File: src/rtl/serial_subtractor_if.sv
// Operand/result handshake bundle for serial_subtractor.
// The Ovf signal exists only when SERIAL_SUB_OVF_EN is defined.
interface serial_subtractor_if #(
    parameter int WIDTH = 8
);
    logic             in_valid;
    logic             in_ready;
    logic [WIDTH-1:0] A;
    logic [WIDTH-1:0] B;
    logic             Bin;
    logic             out_valid;
    logic             out_ready;
    logic [WIDTH-1:0] Diff;
    logic             Borrow;
`ifdef SERIAL_SUB_OVF_EN
    logic             Ovf;
`endif

    modport master (
        output in_valid, A, B, Bin, out_ready,
        input  in_ready, out_valid, Diff, Borrow
`ifdef SERIAL_SUB_OVF_EN
        , input Ovf
`endif
    );

    modport slave (
        input  in_valid, A, B, Bin, out_ready,
        output in_ready, out_valid, Diff, Borrow
`ifdef SERIAL_SUB_OVF_EN
        , output Ovf
`endif
    );
endinterface

File: src/rtl/serial_subtractor.sv
// Bit-serial subtractor, Diff = A - B - Bin, one bit per clock, LSB first.
// Optional signed-overflow output enabled by defining SERIAL_SUB_OVF_EN.
module serial_subtractor #(
    parameter int WIDTH = 8
) (
    input logic                clk,
    input logic                rst,
    serial_subtractor_if.slave bus
);
    localparam int IDX_W = $clog2(WIDTH);

    typedef enum logic [1:0] {
        IDLE,
        RUN,
        DONE
    } state_t;

    state_t           state;
    logic [WIDTH-1:0] a_sh;
    logic [WIDTH-1:0] b_sh;
    logic [WIDTH-1:0] res;
    logic [IDX_W-1:0] idx;
    logic             bq;
    logic             in_ready_q;
    logic             out_valid_q;
`ifdef SERIAL_SUB_OVF_EN
    logic             ovf_q;
`endif

    // Bit cell: two cascaded half-subtractors feeding the registered borrow.
    logic d1, bo1, d, bo2, b_next;
    assign d1     = a_sh[0] ^ b_sh[0];
    assign bo1    = ~a_sh[0] & b_sh[0];
    assign d      = d1 ^ bq;
    assign bo2    = ~d1 & bq;
    assign b_next = bo1 | bo2;

    // NOTE: a_sh/b_sh are left out of reset: every transaction reloads them
    // before use, so resetting them would only add reset fan-out.
    always_ff @(posedge clk) begin
        if (rst) begin
            state       <= IDLE;
            in_ready_q  <= 1'b1;
            out_valid_q <= 1'b0;
            res         <= '0;
            bq          <= 1'b0;
            idx         <= '0;
`ifdef SERIAL_SUB_OVF_EN
            ovf_q       <= 1'b0;
`endif
        end else begin
            // NOTE: non-blocking assignments so every register samples the
            // values present before this edge, regardless of statement order.
            unique case (state)
                IDLE: begin
                    if (bus.in_valid && in_ready_q) begin
                        a_sh       <= bus.A;
                        b_sh       <= bus.B;
                        bq         <= bus.Bin;
                        idx        <= '0;
                        in_ready_q <= 1'b0;
                        state      <= RUN;
                    end
                end
                RUN: begin
                    a_sh <= a_sh >> 1;
                    b_sh <= b_sh >> 1;
                    res  <= {d, res[WIDTH-1:1]};
                    bq   <= b_next;
                    idx  <= idx + 1'b1;
                    if (idx == IDX_W'(WIDTH - 1)) begin
`ifdef SERIAL_SUB_OVF_EN
                        // Borrow into the MSB versus borrow out of it.
                        ovf_q       <= bq ^ b_next;
`endif
                        out_valid_q <= 1'b1;
                        state       <= DONE;
                    end
                end
                DONE: begin
                    if (out_valid_q && bus.out_ready) begin
                        out_valid_q <= 1'b0;
                        in_ready_q  <= 1'b1;
                        state       <= IDLE;
                    end
                end
                default: begin
                    state       <= IDLE;
                    in_ready_q  <= 1'b1;
                    out_valid_q <= 1'b0;
                end
            endcase
        end
    end

    assign bus.in_ready  = in_ready_q;
    assign bus.out_valid = out_valid_q;
    assign bus.Diff      = res;
    assign bus.Borrow    = bq;
`ifdef SERIAL_SUB_OVF_EN
    assign bus.Ovf       = ovf_q;
`endif
endmodule
File: src/flat_wrapper.sv
// flat-port wrapper written by rule: the top's interface ports become plain ports
module serial_subtractor_flat 
#(
    parameter int WIDTH = 8
)
  (clk, rst, bus_in_valid, bus_A, bus_B, bus_Bin, bus_out_ready, bus_in_ready, bus_out_valid, bus_Diff, bus_Borrow);
  serial_subtractor_if #(.WIDTH(WIDTH)) bus_i ();
  input logic clk;
  input logic rst;
  input wire logic [$bits(bus_i.in_valid)-1:0] bus_in_valid;
  input wire logic [$bits(bus_i.A)-1:0] bus_A;
  input wire logic [$bits(bus_i.B)-1:0] bus_B;
  input wire logic [$bits(bus_i.Bin)-1:0] bus_Bin;
  input wire logic [$bits(bus_i.out_ready)-1:0] bus_out_ready;
  output wire logic [$bits(bus_i.in_ready)-1:0] bus_in_ready;
  output wire logic [$bits(bus_i.out_valid)-1:0] bus_out_valid;
  output wire logic [$bits(bus_i.Diff)-1:0] bus_Diff;
  output wire logic [$bits(bus_i.Borrow)-1:0] bus_Borrow;
  assign bus_i.in_valid = bus_in_valid;
  assign bus_i.A = bus_A;
  assign bus_i.B = bus_B;
  assign bus_i.Bin = bus_Bin;
  assign bus_i.out_ready = bus_out_ready;
  assign bus_in_ready = bus_i.in_ready;
  assign bus_out_valid = bus_i.out_valid;
  assign bus_Diff = bus_i.Diff;
  assign bus_Borrow = bus_i.Borrow;
  serial_subtractor #(.WIDTH(WIDTH)) u_core (.clk(clk), .rst(rst), .bus(bus_i));
endmodule
File: config.mk
export PLATFORM = asap7
export DESIGN_NAME = serial_subtractor_flat
export DESIGN_NICKNAME = d
export VERILOG_FILES = /design/src/rtl/serial_subtractor_if.sv /design/src/rtl/serial_subtractor.sv /design/src/flat_wrapper.sv
export SDC_FILE = /design/constraint.sdc
export NUM_CORES = 1
export LEC_CHECK = 0
export BUFFER_PORTS_ARGS = -buffer_cell BUFx2_ASAP7_75t_R
export CAP_MARGIN = 20
export CORE_ASPECT_RATIO = 0.5
export CORE_MARGIN = 1.2
export CORE_UTILIZATION = 42
export CORNER = TC
export CTS_CLUSTER_DIAMETER = 8
export DETAILED_ROUTE_END_ITERATION = 16
export PLACE_DENSITY = 0.64
export SLEW_MARGIN = 20
export SYNTH_ARGS = -nofsm -noshare
export SYNTH_HDL_FRONTEND = slang
export SYNTH_SLANG_ARGS = --single-unit
export TNS_END_PERCENT = 50
File: constraint.sdc
# times in ps, capacitances in fF
create_clock -name clk -period 260 [get_ports clk]
set_input_delay 26 -clock clk [delete_from_list [all_inputs] [get_ports clk]]
set_output_delay 26 -clock clk [all_outputs]
set_load 2 [all_outputs]
File: asap7_excerpts/config.mk
# From asap7/config.mk (excerpt)
# The design's config.mk overrides what is set with ?=.
export DONT_USE_CELLS          = *x1p*_ASAP7* *xp*_ASAP7*
export DONT_USE_CELLS          += SDF* ICG*
export PLACE_DENSITY ?= 0.60
export MIN_ROUTING_LAYER       ?= M2
export MIN_CLK_ROUTING_LAYER   ?= M4
export MAX_ROUTING_LAYER       ?= M7
File: asap7_excerpts/tech.lef
# From asap7/lef/asap7_tech_1x_201209.lef (excerpt)
LAYER M2
  TYPE ROUTING ;
  DIRECTION HORIZONTAL ;
  WIDTH 0.018 ;
  PITCH 0.045 0.036 ;
END M2
LAYER M3
  TYPE ROUTING ;
  DIRECTION VERTICAL ;
  PITCH 0.036 ;
  WIDTH 0.018 ;
END M3
LAYER M4
  TYPE ROUTING ;
  DIRECTION HORIZONTAL ;
  PITCH 0.048 ;
  WIDTH 0.024 ;
END M4
LAYER M5
  TYPE ROUTING ;
  DIRECTION VERTICAL ;
  PITCH 0.048 ;
  WIDTH 0.024 ;
END M5
LAYER M6
  TYPE ROUTING ;
  DIRECTION HORIZONTAL ;
  PITCH 0.064 ;
  WIDTH 0.032 ;
END M6
LAYER M7
  TYPE ROUTING ;
  DIRECTION VERTICAL ;
  PITCH 0.064 ;
  WIDTH 0.032 ;
  TYPE ROUTING ;
  DIRECTION VERTICAL ;
END M7
# From asap7/lef/asap7sc7p5t_28_R_1x_220121a.lef (excerpt)
SITE asap7sc7p5t
  CLASS CORE ;
  SIZE 0.054 BY 0.270 ;
END asap7sc7p5t
File: asap7_excerpts/setRC.tcl
# From asap7/setRC.tcl (excerpt)
# kohm/um and fF/um, for estimates until the routed wires are extracted.
set_layer_rc -layer M2 -resistance 4.62311E-02 -capacitance 1.84542E-01
set_layer_rc -layer M3 -resistance 3.63251E-02 -capacitance 1.53955E-01
set_layer_rc -layer M4 -resistance 2.03083E-02 -capacitance 1.89434E-01
set_layer_rc -layer M5 -resistance 1.93005E-02 -capacitance 1.71593E-01
set_layer_rc -layer M6 -resistance 1.18619E-02 -capacitance 1.76146E-01
set_layer_rc -layer M7 -resistance 1.25311E-02 -capacitance 1.47030E-01
set_wire_rc -signal -resistance 3.23151E-02 -capacitance 1.73323E-01
set_wire_rc -clock -resistance 5.13971E-02 -capacitance 1.44549E-01
File: asap7_excerpts/cells.lib
/* Parts of the Liberty data used for synthesis and timing (excerpt, values as in the source).
   Cells: for some kinds of gate, the type with the most total area after synthesis (run 1). Some
   cells of the worst setup path after synthesis (run 1) are included. Delay tables are given for
   some arcs of that path, cut to the rows and columns near its slews and loads. Of an arc's
   conditions, only those that set its delay on the path are kept. Units and nominal conditions, the
   same in each file, are given once. Other cells, attributes and tables are omitted. */
/* asap7/lib/NLDM/asap7sc7p5t_AO_RVT_TT_nldm_211120.lib.gz */
library (asap7sc7p5t_AO_RVT_TT_nldm_211120) {
  delay_model : table_lookup;
  capacitive_load_unit (1,ff);
  leakage_power_unit : "1pW";
  time_unit : "1ps";
  voltage_unit : "1V";
  input_threshold_pct_fall : 50;
  input_threshold_pct_rise : 50;
  nom_temperature : 25;
  nom_voltage : 0.7;
  output_threshold_pct_fall : 50;
  output_threshold_pct_rise : 50;
  slew_lower_threshold_pct_fall : 10;
  slew_lower_threshold_pct_rise : 10;
  slew_upper_threshold_pct_fall : 90;
  slew_upper_threshold_pct_rise : 90;
  operating_conditions (PVT_0P7V_25C) {
    process : 1;
    temperature : 25;
    voltage : 0.7;
  }
  lu_table_template (delay_template_7x7_x1) {
    variable_1 : input_net_transition;
    variable_2 : total_output_net_capacitance;
  }
  cell (AOI211x1_ASAP7_75t_R) {
    area : 0.17496;
    pin (Y) {
      direction : output;
      function : "(!A1 * !B * !C) + (!A2 * !B * !C)";
      timing () {
        related_pin : "B";
        timing_sense : negative_unate;
        timing_type : combinational;
        when : "(!A1 * A2 * !C)";
        cell_rise (delay_template_7x7_x1) {
          index_1 ("10, 20");
          index_2 ("0.72, 1.44");
          values ( \
            "14.2052, 18.4741", \
            "16.6929, 21.0094" \
          );
        }
      }
    }
    pin (A1) {
      direction : input;
      capacitance : 0.821352;
    }
    pin (A2) {
      direction : input;
      capacitance : 0.905058;
    }
    pin (B) {
      direction : input;
      capacitance : 0.880672;
    }
    pin (C) {
      direction : input;
      capacitance : 0.96419;
    }
  }
  cell (AOI21x1_ASAP7_75t_R) {
    area : 0.11664;
    leakage_power () {
      value : 126.959;
    }
    pin (Y) {
      direction : output;
      function : "(!A1 * !B) + (!A2 * !B)";
      timing () {
        related_pin : "B";
        timing_sense : negative_unate;
        timing_type : combinational;
        when : "(A1 * !A2)";
        cell_fall (delay_template_7x7_x1) {
          index_1 ("10, 20, 40");
          index_2 ("0.36, 0.72");
          values ( \
            "7.20458, 8.33107", \
            "9.29622, 10.8268", \
            "12.1319, 14.1958" \
          );
        }
      }
    }
    pin (A1) {
      direction : input;
      capacitance : 1.11252;
    }
    pin (A2) {
      direction : input;
      capacitance : 0.963289;
    }
    pin (B) {
      direction : input;
      capacitance : 1.13437;
    }
  }
}
/* asap7/lib/NLDM/asap7sc7p5t_INVBUF_RVT_TT_nldm_220122.lib.gz */
library (asap7sc7p5t_INVBUF_RVT_TT_nldm_211120) {
  lu_table_template (delay_template_7x7_x1) {
    variable_1 : input_net_transition;
    variable_2 : total_output_net_capacitance;
  }
  cell (BUFx3_ASAP7_75t_R) {
    area : 0.08748;
    pin (Y) {
      direction : output;
      function : "A";
      timing () {
        related_pin : "A";
        timing_sense : positive_unate;
        timing_type : combinational;
        cell_rise (delay_template_7x7_x1) {
          index_1 ("20, 40");
          index_2 ("5.76, 11.52");
          values ( \
            "26.961, 34.7612", \
            "32.3295, 40.228" \
          );
        }
      }
    }
    pin (A) {
      direction : input;
      capacitance : 0.62959;
    }
  }
  cell (INVx1_ASAP7_75t_R) {
    area : 0.04374;
    pin (Y) {
      direction : output;
      function : "!A";
      timing () {
        related_pin : "A";
        timing_sense : negative_unate;
        timing_type : combinational;
        cell_rise (delay_template_7x7_x1) {
          index_1 ("20, 40");
          index_2 ("1.44, 2.88, 5.76");
          values ( \
            "15.2686, 21.1646, 32.4575", \
            "20.6986, 28.2361, 39.9619" \
          );
        }
      }
    }
    pin (A) {
      direction : input;
      capacitance : 0.619928;
    }
  }
}
/* asap7/lib/NLDM/asap7sc7p5t_OA_RVT_TT_nldm_211120.lib.gz */
library (asap7sc7p5t_OA_RVT_TT_nldm_211120) {
  lu_table_template (delay_template_7x7_x1) {
    variable_1 : input_net_transition;
    variable_2 : total_output_net_capacitance;
  }
  cell (OA211x2_ASAP7_75t_R) {
    area : 0.11664;
    pin (Y) {
      direction : output;
      function : "(A1 * B * C) + (A2 * B * C)";
      timing () {
        related_pin : "C";
        timing_sense : positive_unate;
        timing_type : combinational;
        when : "(A1 * A2 * B)";
        cell_fall (delay_template_7x7_x1) {
          index_1 ("10, 20");
          index_2 ("1.44, 2.88");
          values ( \
            "38.6479, 42.7264", \
            "42.104, 46.1781" \
          );
        }
      }
    }
    pin (A1) {
      direction : input;
      capacitance : 0.488092;
    }
    pin (A2) {
      direction : input;
      capacitance : 0.516908;
    }
    pin (B) {
      direction : input;
      capacitance : 0.393812;
    }
    pin (C) {
      direction : input;
      capacitance : 0.404454;
    }
  }
}
/* asap7/lib/NLDM/asap7sc7p5t_SEQ_RVT_TT_nldm_220123.lib */
library (asap7sc7p5t_SEQ_RVT_TT_nldm_220123) {
  lu_table_template (delay_template_7x7) {
    variable_1 : input_net_transition;
    variable_2 : total_output_net_capacitance;
  }
  cell (DFFHQNx1_ASAP7_75t_R) {
    area : 0.2916;
    leakage_power () {
      value : 229.737;
    }
    pin (QN) {
      direction : output;
      function : "IQN";
      timing () {
        related_pin : "CLK";
        timing_sense : non_unate;
        timing_type : rising_edge;
        cell_fall (delay_template_7x7) {
          index_1 ("5, 10");
          index_2 ("1.44, 2.88, 5.76");
          values ( \
            "50.6291, 58.9449, 71.3712", \
            "52.3665, 60.6831, 73.1098" \
          );
        }
      }
    }
    pin (CLK) {
      direction : input;
      capacitance : 0.474736;
    }
    pin (D) {
      direction : input;
      capacitance : 0.558822;
    }
    ff (IQN,IQNN) {
      clocked_on : "CLK";
      next_state : "!D";
    }
  }
}
/* asap7/lib/NLDM/asap7sc7p5t_SIMPLE_RVT_TT_nldm_211120.lib.gz */
library (asap7sc7p5t_SIMPLE_RVT_TT_nldm_211120) {
  cell (AND4x1_ASAP7_75t_R) {
    area : 0.10206;
    leakage_power () {
      value : 92.1278;
    }
    pin (Y) {
      direction : output;
      function : "(A * B * C * D)";
    }
    pin (A) {
      direction : input;
      capacitance : 0.59462;
    }
    pin (B) {
      direction : input;
      capacitance : 0.552521;
    }
    pin (C) {
      direction : input;
      capacitance : 0.549304;
    }
    pin (D) {
      direction : input;
      capacitance : 0.567779;
    }
  }
}
# Yosys cells after proc, flatten, opt, wreduce, memory -nomap -nowiden
# Index checks and enable logic that the tools add are counted.
# totals
input_bits	21
regBits	32
out_inout_bits	11
# op_classes
n_reduce_logical	9
n_eq_ne	6
add_sub_neg	1
n_bitwise	10
muxes	18
# ops
cell	n
case mux 8 bit (2 select lines)	2
two-way mux 8 bit	2
AND reduction 3 bit	4
two-way mux 2 bit	3
inequality test 2 x 1 -> 1 bit, second input constant	3
case mux 1 bit (3 select lines)	2
case mux 2 bit (3 select lines)	1
case mux 3 bit (2 select lines)	1
two-way mux 1 bit	5
inverter 1 bit	5
adder 3 x 1 -> 3 bit, second input constant	1
== test 3 bit, second input constant	1
two-way mux 3 bit	1
bitwise AND 1 bit	2
== test 2 x 1 -> 1 bit, second input constant	1
== test 2 bit, second input constant	1
logical AND 1 bit	2
zero test 2 bit	1
case mux 1 bit (2 select lines)	1
AND reduction 2 bit	1
nonzero test 2 bit	1
XOR 1 bit	2
OR 1 bit	1

# Depth between registers and ports, before layout
# Gate-level depths: netlist (run 1).
# logic_depth
ltp_word	5
ltp_mapped	7
ltp_nobuf	4

# Worst setup path before layout (run 1)
# No wires, ideal clock.
# synth_path
path_type	register -> register
from	register u_core.state[1]
to	register u_core.bq (netlist: u_core.bus.Borrow)
n_path_buf	1
arrival_ps	188.7
path_stages_with_launch	6
setup_slack_ps	49.9
cell_sequence	DFFHQNx1 > INVx1 > BUFx3 > AOI21x1 > OA211x2 > AOI211x1
# synth_via
elab_chain_len	3
elab_cells_between_ends	6
# synth_lines
element	line	text
start: declaration	serial_subtractor.sv:18	state_t state;
start signal: assignment	serial_subtractor.sv:42	state <= IDLE;
start signal: assignment	serial_subtractor.sv:62	state <= RUN;
start signal: assignment	serial_subtractor.sv:77	state <= DONE;
== test 2 x 1 -> 1 bit or zero test 2 bit (tied branches)	serial_subtractor.sv:54	unique case (state)
nonzero test 2 bit (no line) or inequality test 2 x 1 -> 1 bit (tied branches)	--	
AND reduction 2 bit (no line)	--	
end signal: assignment	serial_subtractor.sv:59	bq <= bus.Bin;
end signal: assignment	serial_subtractor.sv:69	bq <= b_next;
end: declaration	serial_subtractor.sv:23	logic bq;
# Several ways; a longest one is shown, not always the timed one.
# A chain may end at the register's enable or synchronous reset.

# Worst setup path in the final report (run 1)
# Ends and elaborated chain as after synthesis.

# Cells and area after synthesis (run 1), for the excerpt's cell types
# synth_cells_by_type
cell	n	total_area_um2
DFFHQNx1	32	9.331
AOI21x1	15	1.750
AND4x1	16	1.633
OA211x2	11	1.283
INVx1	17	0.744
AOI211x1	1	0.175
BUFx3	1	0.087
other types (19)	79	7.829
total	172	22.832

# Slew, load and delay along the worst setup path after synthesis (run 1)
# No wires, ideal clock.
# synth_path_start
path_type	register -> register
launch_clock_arrival_ps	0.0
# synth_path_arcs
cell	pins	edge_in_out	input_slew_ps	load_cap_fF	arc_delay_ps
DFFHQNx1	CLK->QN	rise->fall	0.0	3.58	60.2
INVx1	A->Y	fall->rise	39.4	2.78	27.5
BUFx3	A->Y	rise->rise	33.0	10.10	36.4
AOI21x1	B->Y	rise->fall	33.8	0.40	11.4
OA211x2	C->Y	fall->fall	15.4	0.88	38.9
AOI211x1	B->Y	fall->rise	13.7	0.56	14.2
# synth_capture
arrival_ps	188.7
t_required_ps	238.6
setup_slack_ps	49.9

==> flow_summary.yaml, run 1 <==
run_status:
  status: "complete, no violations"
floorplan:
  core_um2: 50.4
  die_w_um: 12.8
  die_height_um: 7.61
  start_util: 0.453
  ios: 32
  die-area_um2: 97.7
  rows: 18
clock_tree:
  cts_tree: "done"
  clkLatencyLatePin_ps: 51
  path_clk_slew_ps: 31
  cts_buffers: 5
  cts_setup_buffers: 0
  root_buffer: "BUFx2"
  cts-htree-levels: 2
  clock-sinks: 32
  clk_path_buf_depth: 2
sta:
  tns_ps: 0
  slew_viol_final: 0
  hold-worst-slack_ps: 3.82
  worstMarginPinSlew_ps: 83.7
  skew_ps: 4.73
  max_clock_freq_ghz: 4.26
  fin_crit_sh: 0.903
  final_hold_viol_count: 0
  maxSlewHeadroom: 0.738
  setup_viol: 0
  fin_crit_ps: 235
  rsz0062_at_grt: "no"
setup_path:
  cp_max_fo: 32
  worstReg2RegStart: "u_core.state[1]$_SDFFE_PP0P_"
  cp.required_ps: 297
  path_class: "reg2reg"
  startpoint: "u_core.state[1]$_SDFFE_PP0P_"
  cpMaxStageDelayCell: "DFFHQNx1"
  slowest_delay_ps: 77
  cp-start-kind: "register"
  cp.arrival_ps: 271
  worstSetupEndpointType: "register"
  cp_cell_sequence: "INVx1, BUFx6f, AOI21x1, OA211x2, AOI211x1"
synthesis:
  seq_area_frac_synth: 0.409
  synth_seq_cells: 32
  synth_fp_nets: 194
  synthCells: 172
  ys_warn_count: 1
  syn_area_um2: 22.8
  synth_cell_types: 26
  synth.avg_cell_area_um2: 0.133
worst_hold_path:
  min_path_type: "in2reg"
  min-delay-start: "rst"
power_and_ir_drop:
  p_per_area_nw_per_um2: 14700
  p_sw_uw: 109
  p_clk_frac: 0.279
  intPower_uw: 282
  vdd_drop_max_mv: 5.01
  p_sw_frac: 0.279
  p_comb_frac: 0.218
  p_seq_frac: 0.502
  power_leakage_nw: 22.0
detailed_routing:
  wl_um: 406
  wl_per_cell_um: 1.68
  drt-pass1-iter-count: 3
  viasPerCell: 6.69
  dr_total_vias: 1613
  drt_iter0_drc: 38
  drc_errors: 0
  ant_nets: 0
global_routing:
  grt_pass1_vias: 1629
  globalRouteOverflowTotal: 0
  grt_usage: 0.0552
  grt_pass1_wl_um: 706
  grt_max_degree: 36
cells_and_area:
  drive_gt1_frac: 0.317
  layout_common_cells: "37 x BUFx2, 32 x DFFHQNx1, 17 x INVx1, 16 x AND4x1"
  final_common_cell: "BUFx2"
  ff_latch_area_um2: 9.33
  nets: 226
  antennaDiodeCount: 0
  fillerInstances: 271
  multiInputGateArea_um2: 11.4
  syn_to_final_growth_pct: 16.2
place:
  place_congestion: 0.535
  port_buffers: 31
  dp_hpwl_um: 288
run:
  drv_cap: 0
==> flip-flops by register name, indices dropped and copies added, names as in the netlist <==
signal                flops
u_core.a_sh               8
u_core.b_sh               8
u_core.bus.Diff           8
u_core.idx                3
u_core.state              2
u_core.bus.Borrow         1
u_core.bus.in_ready       1
u_core.bus.out_valid      1
==> cell type report <==
| class | instances | share of cell area |
|---|---|---|
| timing repair buffer | 39 | 0.115 |
| clock buffer | 8 | 0.0335 |
| multi-input combinational | 108 | 0.428 |
| inverter | 18 | 0.0319 |
| sequential | 32 | 0.352 |
| tap | 36 | 0.0396 |
==> worst max-delay path, delay by kind of cell (launching register included) <==
kind	cells	cell delay [ps]
compound gates	3	72
buf+inv	2	55
flops	1	77
==> power by group through the flow <==
stage          Sequential, mW  Combinational (mW)  Clock, mW
3_5_place_dp            0.203              0.0857          0
3_3_place_gp            0.203              0.0847          0
5_1_grt                 0.198              0.0906      0.116
6_report                0.196              0.0854      0.109
2_1_floorplan           0.201              0.0723          0
4_1_cts                 0.197              0.0862      0.110
==> cells by family after synthesis <==
family,after synthesis,share of synthesized area
AO/OA/AOI/OAI,58,0.284
AND/OR/NAND/NOR,48,0.197
buffers and inverters,32,0.0939
flip-flops,32,0.409
XOR/XNOR,1,0.00702
adder cells (fa/ha/maj),1,0.00894
==> final timing paths <==
path | endpoint | slack, ps | depth (start not counted)
min | u_core.bus.Borrow$_SDFFE_PP0P_ | 4 | 3
min reg2reg | u_core.b_sh[1]$_DFFE_PP_ | 52 | 1
max | u_core.bus.Borrow$_SDFFE_PP0P_ | 25 | 5
max reg2reg | u_core.bus.Borrow$_SDFFE_PP0P_ | 25 | 5
==> through the flow <==
step	std cells	setup WS, ps	cell area, um^2	util	power [mW]
after floorplan	172	49.9	22.8	-	0.273
after global placement	232	42.6	25.6	0.508	0.287
after detailed placement	232	39.7	25.6	0.508	0.289
after CTS	241	35.0	26.5	0.527	0.393
after global routing	241	26.7	26.5	0.527	0.405
final	241	25.3	26.5	0.527	0.391
==> Yosys cell counts <==
| cell | number | area, um^2 |
|---|---|---|
| DFFHQNx1 | 32 | 9.33 |
| INVx1 | 17 | 0.744 |
| AND4x1 | 16 | 1.63 |
| AOI21x1 | 15 | 1.75 |
| OR3x1 | 15 | 1.31 |
| OAI21x1 | 14 | 1.63 |
| AO21x1 | 11 | 0.962 |
| OA211x2 | 11 | 1.28 |
| BUFx2 | 9 | 0.656 |
| NAND2x1 | 6 | 0.525 |
| AND3x1 | 4 | 0.350 |
| NOR2x1 | 4 | 0.350 |
| BUFx6f | 3 | 0.437 |
| AO32x1 | 2 | 0.233 |
| OA21x2 | 2 | 0.204 |
| AND2x2 | 1 | 0.0875 |
| AND2x4 | 1 | 0.146 |
| AO21x2 | 1 | 0.102 |
| AO221x1 | 1 | 0.146 |
| AOI211x1 | 1 | 0.175 |
| BUFx3 | 1 | 0.0875 |
| BUFx4f | 1 | 0.117 |
| FAx1 | 1 | 0.204 |
| INVx5 | 1 | 0.102 |
| OR4x1 | 1 | 0.102 |
| XOR2x2 | 1 | 0.160 |
==> routing by layer <==
metal  routed length (um)  GRT usage  up-vias  share of wire
M5                     26     0.0295        0          0.064
M4                     27     0.0222       26          0.067
M3                    183      0.101       73           0.45
M7                      0          0        -              0
M1                      -          -      674              -
M6                      0          0        0              0
M2                    168      0.119      840           0.41
==> what timing repair did <==
| item | in CTS | in global routing |
|---|---|---|
| hold buffers | 1 | 0 |
| hold endpoints to repair | 1 | 0 |
| resized for setup | 0 | 0 |
| setup endpoints to repair | 0 | 0 |
Note: power is estimated with default switching activity, not from simulation.
==> run 2, diff against run 1 <==
HOLD_SLACK_MARGIN = 2.0   (was unset)
RECOVER_POWER = 25   (was unset)
==> run 2 against run 1 <==
Utilization up 0.29 points. Fmax hardly changed. Clock skew unchanged. Die area unchanged. Final cell count grew 0.83%. Sequential power hardly changed. Cell area is 0.55% higher. Power grew 0.13%. Setup slack about the same. Combinational power up 0.6%.
==> flow_summary.yaml, run 2 (synthesis gave the netlist of run 1 again) <==
place:
  port_buffers: 31
  place_congestion: 0.535
  dp_cells: 232
  dp_hpwl_um: 288
  place_area_um2: 25.6
sta:
  tns_ps: 0
  rsz0062_at_grt: "no"
  worstMarginPinSlew_ps: 83.7
  setup_viol: 0
  max_clock_freq_ghz: 4.26
  skew_ps: 4.73
  slew_viol_final: 0
  maxSlewHeadroom: 0.738
  fin_crit_sh: 0.903
  fin_crit_ps: 235
  final_hold_viol_count: 0
global_routing:
  grt_max_degree: 36
  globalRouteOverflowTotal: 0
  grt_pass1_wl_um: 706
  grt_usage: 0.0552
  grt_pass1_vias: 1629
detailed_routing:
  drc_errors: 0
  ant_nets: 0
  dr_wl_m3_um: 184
  wl_um: 407
  m4_wirelength_um: 27
  highest-signal-layer: "M5"
  drt_iter0_drc: 36
  dr_total_vias: 1619
  wl_m2_um: 169
  drt-pass1-iter-count: 3
  wl_per_cell_um: 1.67
  viasPerCell: 6.66
clock_tree:
  clock-sinks: 32
  clkLatencyLatePin_ps: 51
  clk_path_buf_depth: 2
  root_buffer: "BUFx2"
  cts_buffers: 5
  path_clk_slew_ps: 31
  cts-htree-levels: 2
  cts_tree: "done"
floorplan:
  rows: 18
  start_util: 0.453
  core_um2: 50.4
  die-area_um2: 97.7
  die_w_um: 12.8
  die_height_um: 7.61
  ios: 32
setup_path:
  startpoint: "u_core.state[1]$_SDFFE_PP0P_"
  worstReg2RegStart: "u_core.state[1]$_SDFFE_PP0P_"
  path_class: "reg2reg"
  ff2ff_path_depth: 5
  cp.arrival_ps: 271
  worstSetupEndpointType: "register"
  r2r-end: "u_core.bus.Borrow$_SDFFE_PP0P_"
  ff2ff_setup_slack_ps: 25
  cp-start-kind: "register"
  cp_max_fo: 32
  cp.required_ps: 297
power_and_ir_drop:
  p_sw_frac: 0.279
  p_comb_frac: 0.219
  fin_total_pwr_uw: 392
  p_clk_frac: 0.279
  vdd_drop_max_mv: 5.01
  p_sw_uw: 109
  power_leakage_nw: 22.2
  intPower_uw: 282
  p_seq_frac: 0.502
  p_per_area_nw_per_um2: 14700
cells_and_area:
  layout_common_cells: "39 x BUFx2, 32 x DFFHQNx1, 17 x INVx1, 16 x AND4x1"
  syn_to_final_growth_pct: 16.9
  fin_cells: 243
  drive_gt1_frac: 0.324
  final_common_cell: "BUFx2"
  antennaDiodeCount: 0
  final_area_um2: 26.7
  nets: 228
worst_hold_path:
  worstHoldEndpoint: "u_core.a_sh[7]$_SDFFCE_PP0P_"
  min-delay-start: "bus_A[7]"
  min_path_type: "in2reg"
  holdPathStages: 3
run:
  drv_cap: 0
run_status:
  status: "complete, no violations"
[run 2: power by group through the flow]
stage | sequential [mW] | combinational, mW | clock [mW]
2_1_floorplan | 0.201 | 0.0723 | 0
3_3_place_gp | 0.203 | 0.0847 | 0
3_5_place_dp | 0.203 | 0.0857 | 0
4_1_cts | 0.197 | 0.0865 | 0.110
5_1_grt | 0.198 | 0.0911 | 0.116
6_report | 0.196 | 0.0859 | 0.109
[run 2: per-stage QoR]
| step | worst slack, ps | util | hold WS (ps) |
|---|---|---|---|
| after floorplan | 49.9 | - | 21.7 |
| after global placement | 42.6 | 0.508 | 46.6 |
| after detailed placement | 39.7 | 0.508 | 47.3 |
| after CTS | 35.0 | 0.528 | 3.08 |
| after global routing | 26.7 | 0.530 | 2.92 |
| final | 25.3 | 0.530 | 6.68 |
[run 2: cell type report]
type                       instances  area [um^2]
clock buffer                       8        0.889
fill                             272         23.7
inverter                          18        0.846
multi-input combinational        108         11.4
sequential                        32         9.33
tap                               36         1.05
timing repair buffer              41         3.21
[run 2: how the worst max path moves through the flow]
stage / end / slack, ps / cells after the start
after CTS: u_core.a_sh[1]$_DFFE_PP_ / 35 / 5
after detailed placement: u_core.bus.Borrow$_SDFFE_PP0P_ / 40 / 5
after global routing: u_core.bus.Borrow$_SDFFE_PP0P_ / 27 / 5
after floorplan: u_core.bus.Borrow$_SDFFE_PP0P_ / 50 / 5
final: u_core.bus.Borrow$_SDFFE_PP0P_ / 25 / 5
after global placement: u_core.a_sh[3]$_DFFE_PP_ / 43 / 5
[run 2: per-layer routing]
metal  vias up  global-route usage
M5           0              0.0295
M4          26              0.0222
M3          73               0.101
M7           -                   0
M1         678                   -
M2         842               0.119
M6           0                   0
[run 2: repair_timing]
action / 4_1_cts / 5_1_grt
hold buffers: 2 / 1
gates resized for setup: 0 / 0
hold endpoints to repair: 2 / 1
setup buffers: 0 / 0
[run 2: worst max-delay path, cell delays in order, from the launching register on]
cell,delay [ps]
DFFHQNx1,77
INVx1,21
BUFx6f,34
AOI21x1,16
OA211x2,41
AOI211x1,15
==> run 3, diff against run 2 <==
CORE_UTILIZATION = 45   (was 42)
PLACE_DENSITY = 0.68   (was 0.64)
REMOVE_ABC_BUFFERS = 1   (was unset)
==> run 3 against run 2 <==
Clock power is 24% lower. Critical path depth is the same. Utilization is 1.6 points higher. First-iteration DRC count rose by 140%. Via count increased by 6.5%. Setup slack better by 5.9 ps. Power shrank 6.7%. Clock skew down 0.81 ps. Largest cell class unchanged.
==> flow_summary.yaml, run 3 (synthesis gave the netlist of run 1 again) <==
clock_tree:
  cts_buffers: 5
  path_clk_slew_ps: 31
  cts_tree: "done"
  ctsResizeCount: 0
  clock-sinks: 32
  cts-htree-levels: 2
  clk_path_buf_depth: 2
  root_buffer: "BUFx2"
  clkLatencyLatePin_ps: 50
power_and_ir_drop:
  power_leakage_nw: 21.7
  p_per_area_nw_per_um2: 13800
  p_clk_frac: 0.226
  p_sw_uw: 107
  vdd_drop_max_mv: 4.33
  p_sw_frac: 0.294
  p_seq_frac: 0.538
  intPower_uw: 258
  p_comb_frac: 0.236
cells_and_area:
  nets: 229
  ff_latch_area_um2: 9.33
  antennaDiodeCount: 0
  fillerInstances: 273
  syn_to_final_growth_pct: 16.0
  fin_cells: 244
  final_common_cell: "BUFx2"
  multiInputGateArea_um2: 11.4
  drive_gt1_frac: 0.327
  layout_common_cells: "42 x BUFx2, 32 x DFFHQNx1, 17 x INVx1, 16 x AND4x1"
place:
  dp_cells: 232
  place_congestion: 0.545
  dp_slack_ps: 34.1
  port_buffers: 31
  dp_hpwl_um: 273
setup_path:
  cp_cell_sequence: "INVx1, BUFx6f, OR3x1, AND4x1, AOI21x1"
  cpMaxStageDelayCell: "DFFHQNx1"
  cp.arrival_ps: 267
  worstReg2RegStart: "u_core.state[1]$_SDFFE_PP0P_"
  cp_max_fo: 32
  ff2ff_path_depth: 5
  ff2ff_setup_slack_ps: 31
  slowest_delay_ps: 83
  cp-start-kind: "register"
  path_class: "reg2reg"
  r2r-end: "u_core.b_sh[4]$_DFFE_PP_"
  cp.required_ps: 298
  path_buf_inv: 2
  cp_top_family: "flip-flops"
  worstSetupEndpointType: "register"
detailed_routing:
  viasPerCell: 7.07
  wl_um: 402
  ant_nets: 0
  drt-pass1-iter-count: 2
  dr_total_vias: 1724
  drc_errors: 0
  drt_iter0_drc: 85
  wl_per_cell_um: 1.65
floorplan:
  die_height_um: 7.44
  die_w_um: 12.5
  die-area_um2: 92.8
  ios: 32
  start_util: 0.470
  core_um2: 48.6
  rows: 18
sta:
  slew_viol_final: 0
  rsz0062_at_grt: "no"
  fin_crit_sh: 0.880
  setup_viol: 0
  hold-worst-slack_ps: 16.1
  max_clock_freq_ghz: 4.37
  skew_ps: 3.92
  maxSlewHeadroom: 0.716
  fin_crit_ps: 229
  final_hold_viol_count: 0
  worst_slack_ps: 31.2
  worstMarginPinSlew_ps: 90.8
run_status:
  status: "complete, no violations"
global_routing:
  grt_pass1_wl_um: 684
  grt_max_degree: 36
  grt_usage: 0.0557
  grt_pass1_vias: 1627
  globalRouteOverflowTotal: 0
worst_hold_path:
  min_path_type: "in2reg"
  min-delay-start: "bus_out_ready"
  holdPathStages: 4
  worstHoldEndpoint: "u_core.bus.in_ready$_SDFFE_PP1P_"
run:
  drv_cap: 0
==> run 3: cell types whose count changed in the layout (fill, tap and decap cells not counted) <==
cell | before | now
BUFx2 | 39 | 42
BUFx10 | 2 | 0
==> run 3: power by group through the flow <==
| stage | Combinational, mW | Clock, mW | Sequential [mW] |
|---|---|---|---|
| floorplan | 0.0623 | 0 | 0.205 |
| global route | 0.0913 | 0.0887 | 0.198 |
| CTS | 0.0862 | 0.0837 | 0.197 |
| global placement | 0.0844 | 0 | 0.203 |
| detailed placement | 0.0857 | 0 | 0.203 |
| finish | 0.0861 | 0.0827 | 0.197 |
==> run 3: repair_timing <==
action | CTS | global route
hold buffers | 2 | 2
hold endpoints to repair | 1 | 2
setup buffers | 0 | 0
==> run 3: how the worst max path moves through the flow <==
stage	cells past startpoint	startpoint	end	slack (ps)
6_report	5	u_core.state[1]$_SDFFE_PP0P_	u_core.b_sh[4]$_DFFE_PP_	31
5_1_grt	5	u_core.state[1]$_SDFFE_PP0P_	u_core.b_sh[4]$_DFFE_PP_	22
4_1_cts	5	u_core.state[1]$_SDFFE_PP0P_	u_core.bus.Borrow$_SDFFE_PP0P_	34
3_5_place_dp	5	u_core.state[1]$_SDFFE_PP0P_	u_core.bus.Borrow$_SDFFE_PP0P_	34
3_3_place_gp	5	u_core.state[1]$_SDFFE_PP0P_	u_core.bus.Borrow$_SDFFE_PP0P_	37
2_1_floorplan	4	u_core.state[0]$_SDFFE_PP0P_	u_core.a_sh[7]$_SDFFCE_PP0P_	-126
==> run 3: routing by layer <==
metal | vias to the layer above | wire length, um | share of wire | GRT usage
M1 | 680 | - | - | -
M2 | 925 | 161 | 0.40 | 0.122
M3 | 90 | 183 | 0.46 | 0.0988
M4 | 29 | 28 | 0.070 | 0.0205
M5 | 0 | 29 | 0.072 | 0.0343
M6 | 0 | 0 | 0 | 0
M7 | - | 0 | 0 | 0
==> run 3: worst min-delay path: cells and delay by family <==
kind / cells / cell delay (ps)
and+or+nand+nor: 2 / 19
buffers and inverters: 1 / 16
AOI/OAI and AO/OA: 1 / 23
==> run 3: final cells by class <==
cell class / count / area share
multi-input combinational: 108 / 0.429
sequential: 32 / 0.352
timing repair buffer: 42 / 0.124
tap: 36 / 0.0396
clock buffer: 8 / 0.0237
inverter: 18 / 0.0319
==> run 3: metrics by stage <==
stage	TNS, ps	util	power, mW	instance area [um^2]
5_1_grt	0	0.546	0.378	26.5
3_3_place_gp	0	0.527	0.287	25.6
4_1_cts	0	0.543	0.366	26.3
3_5_place_dp	0	0.527	0.288	25.6
2_1_floorplan	-2341	-	0.267	21.5
6_report	0	0.546	0.365	26.5
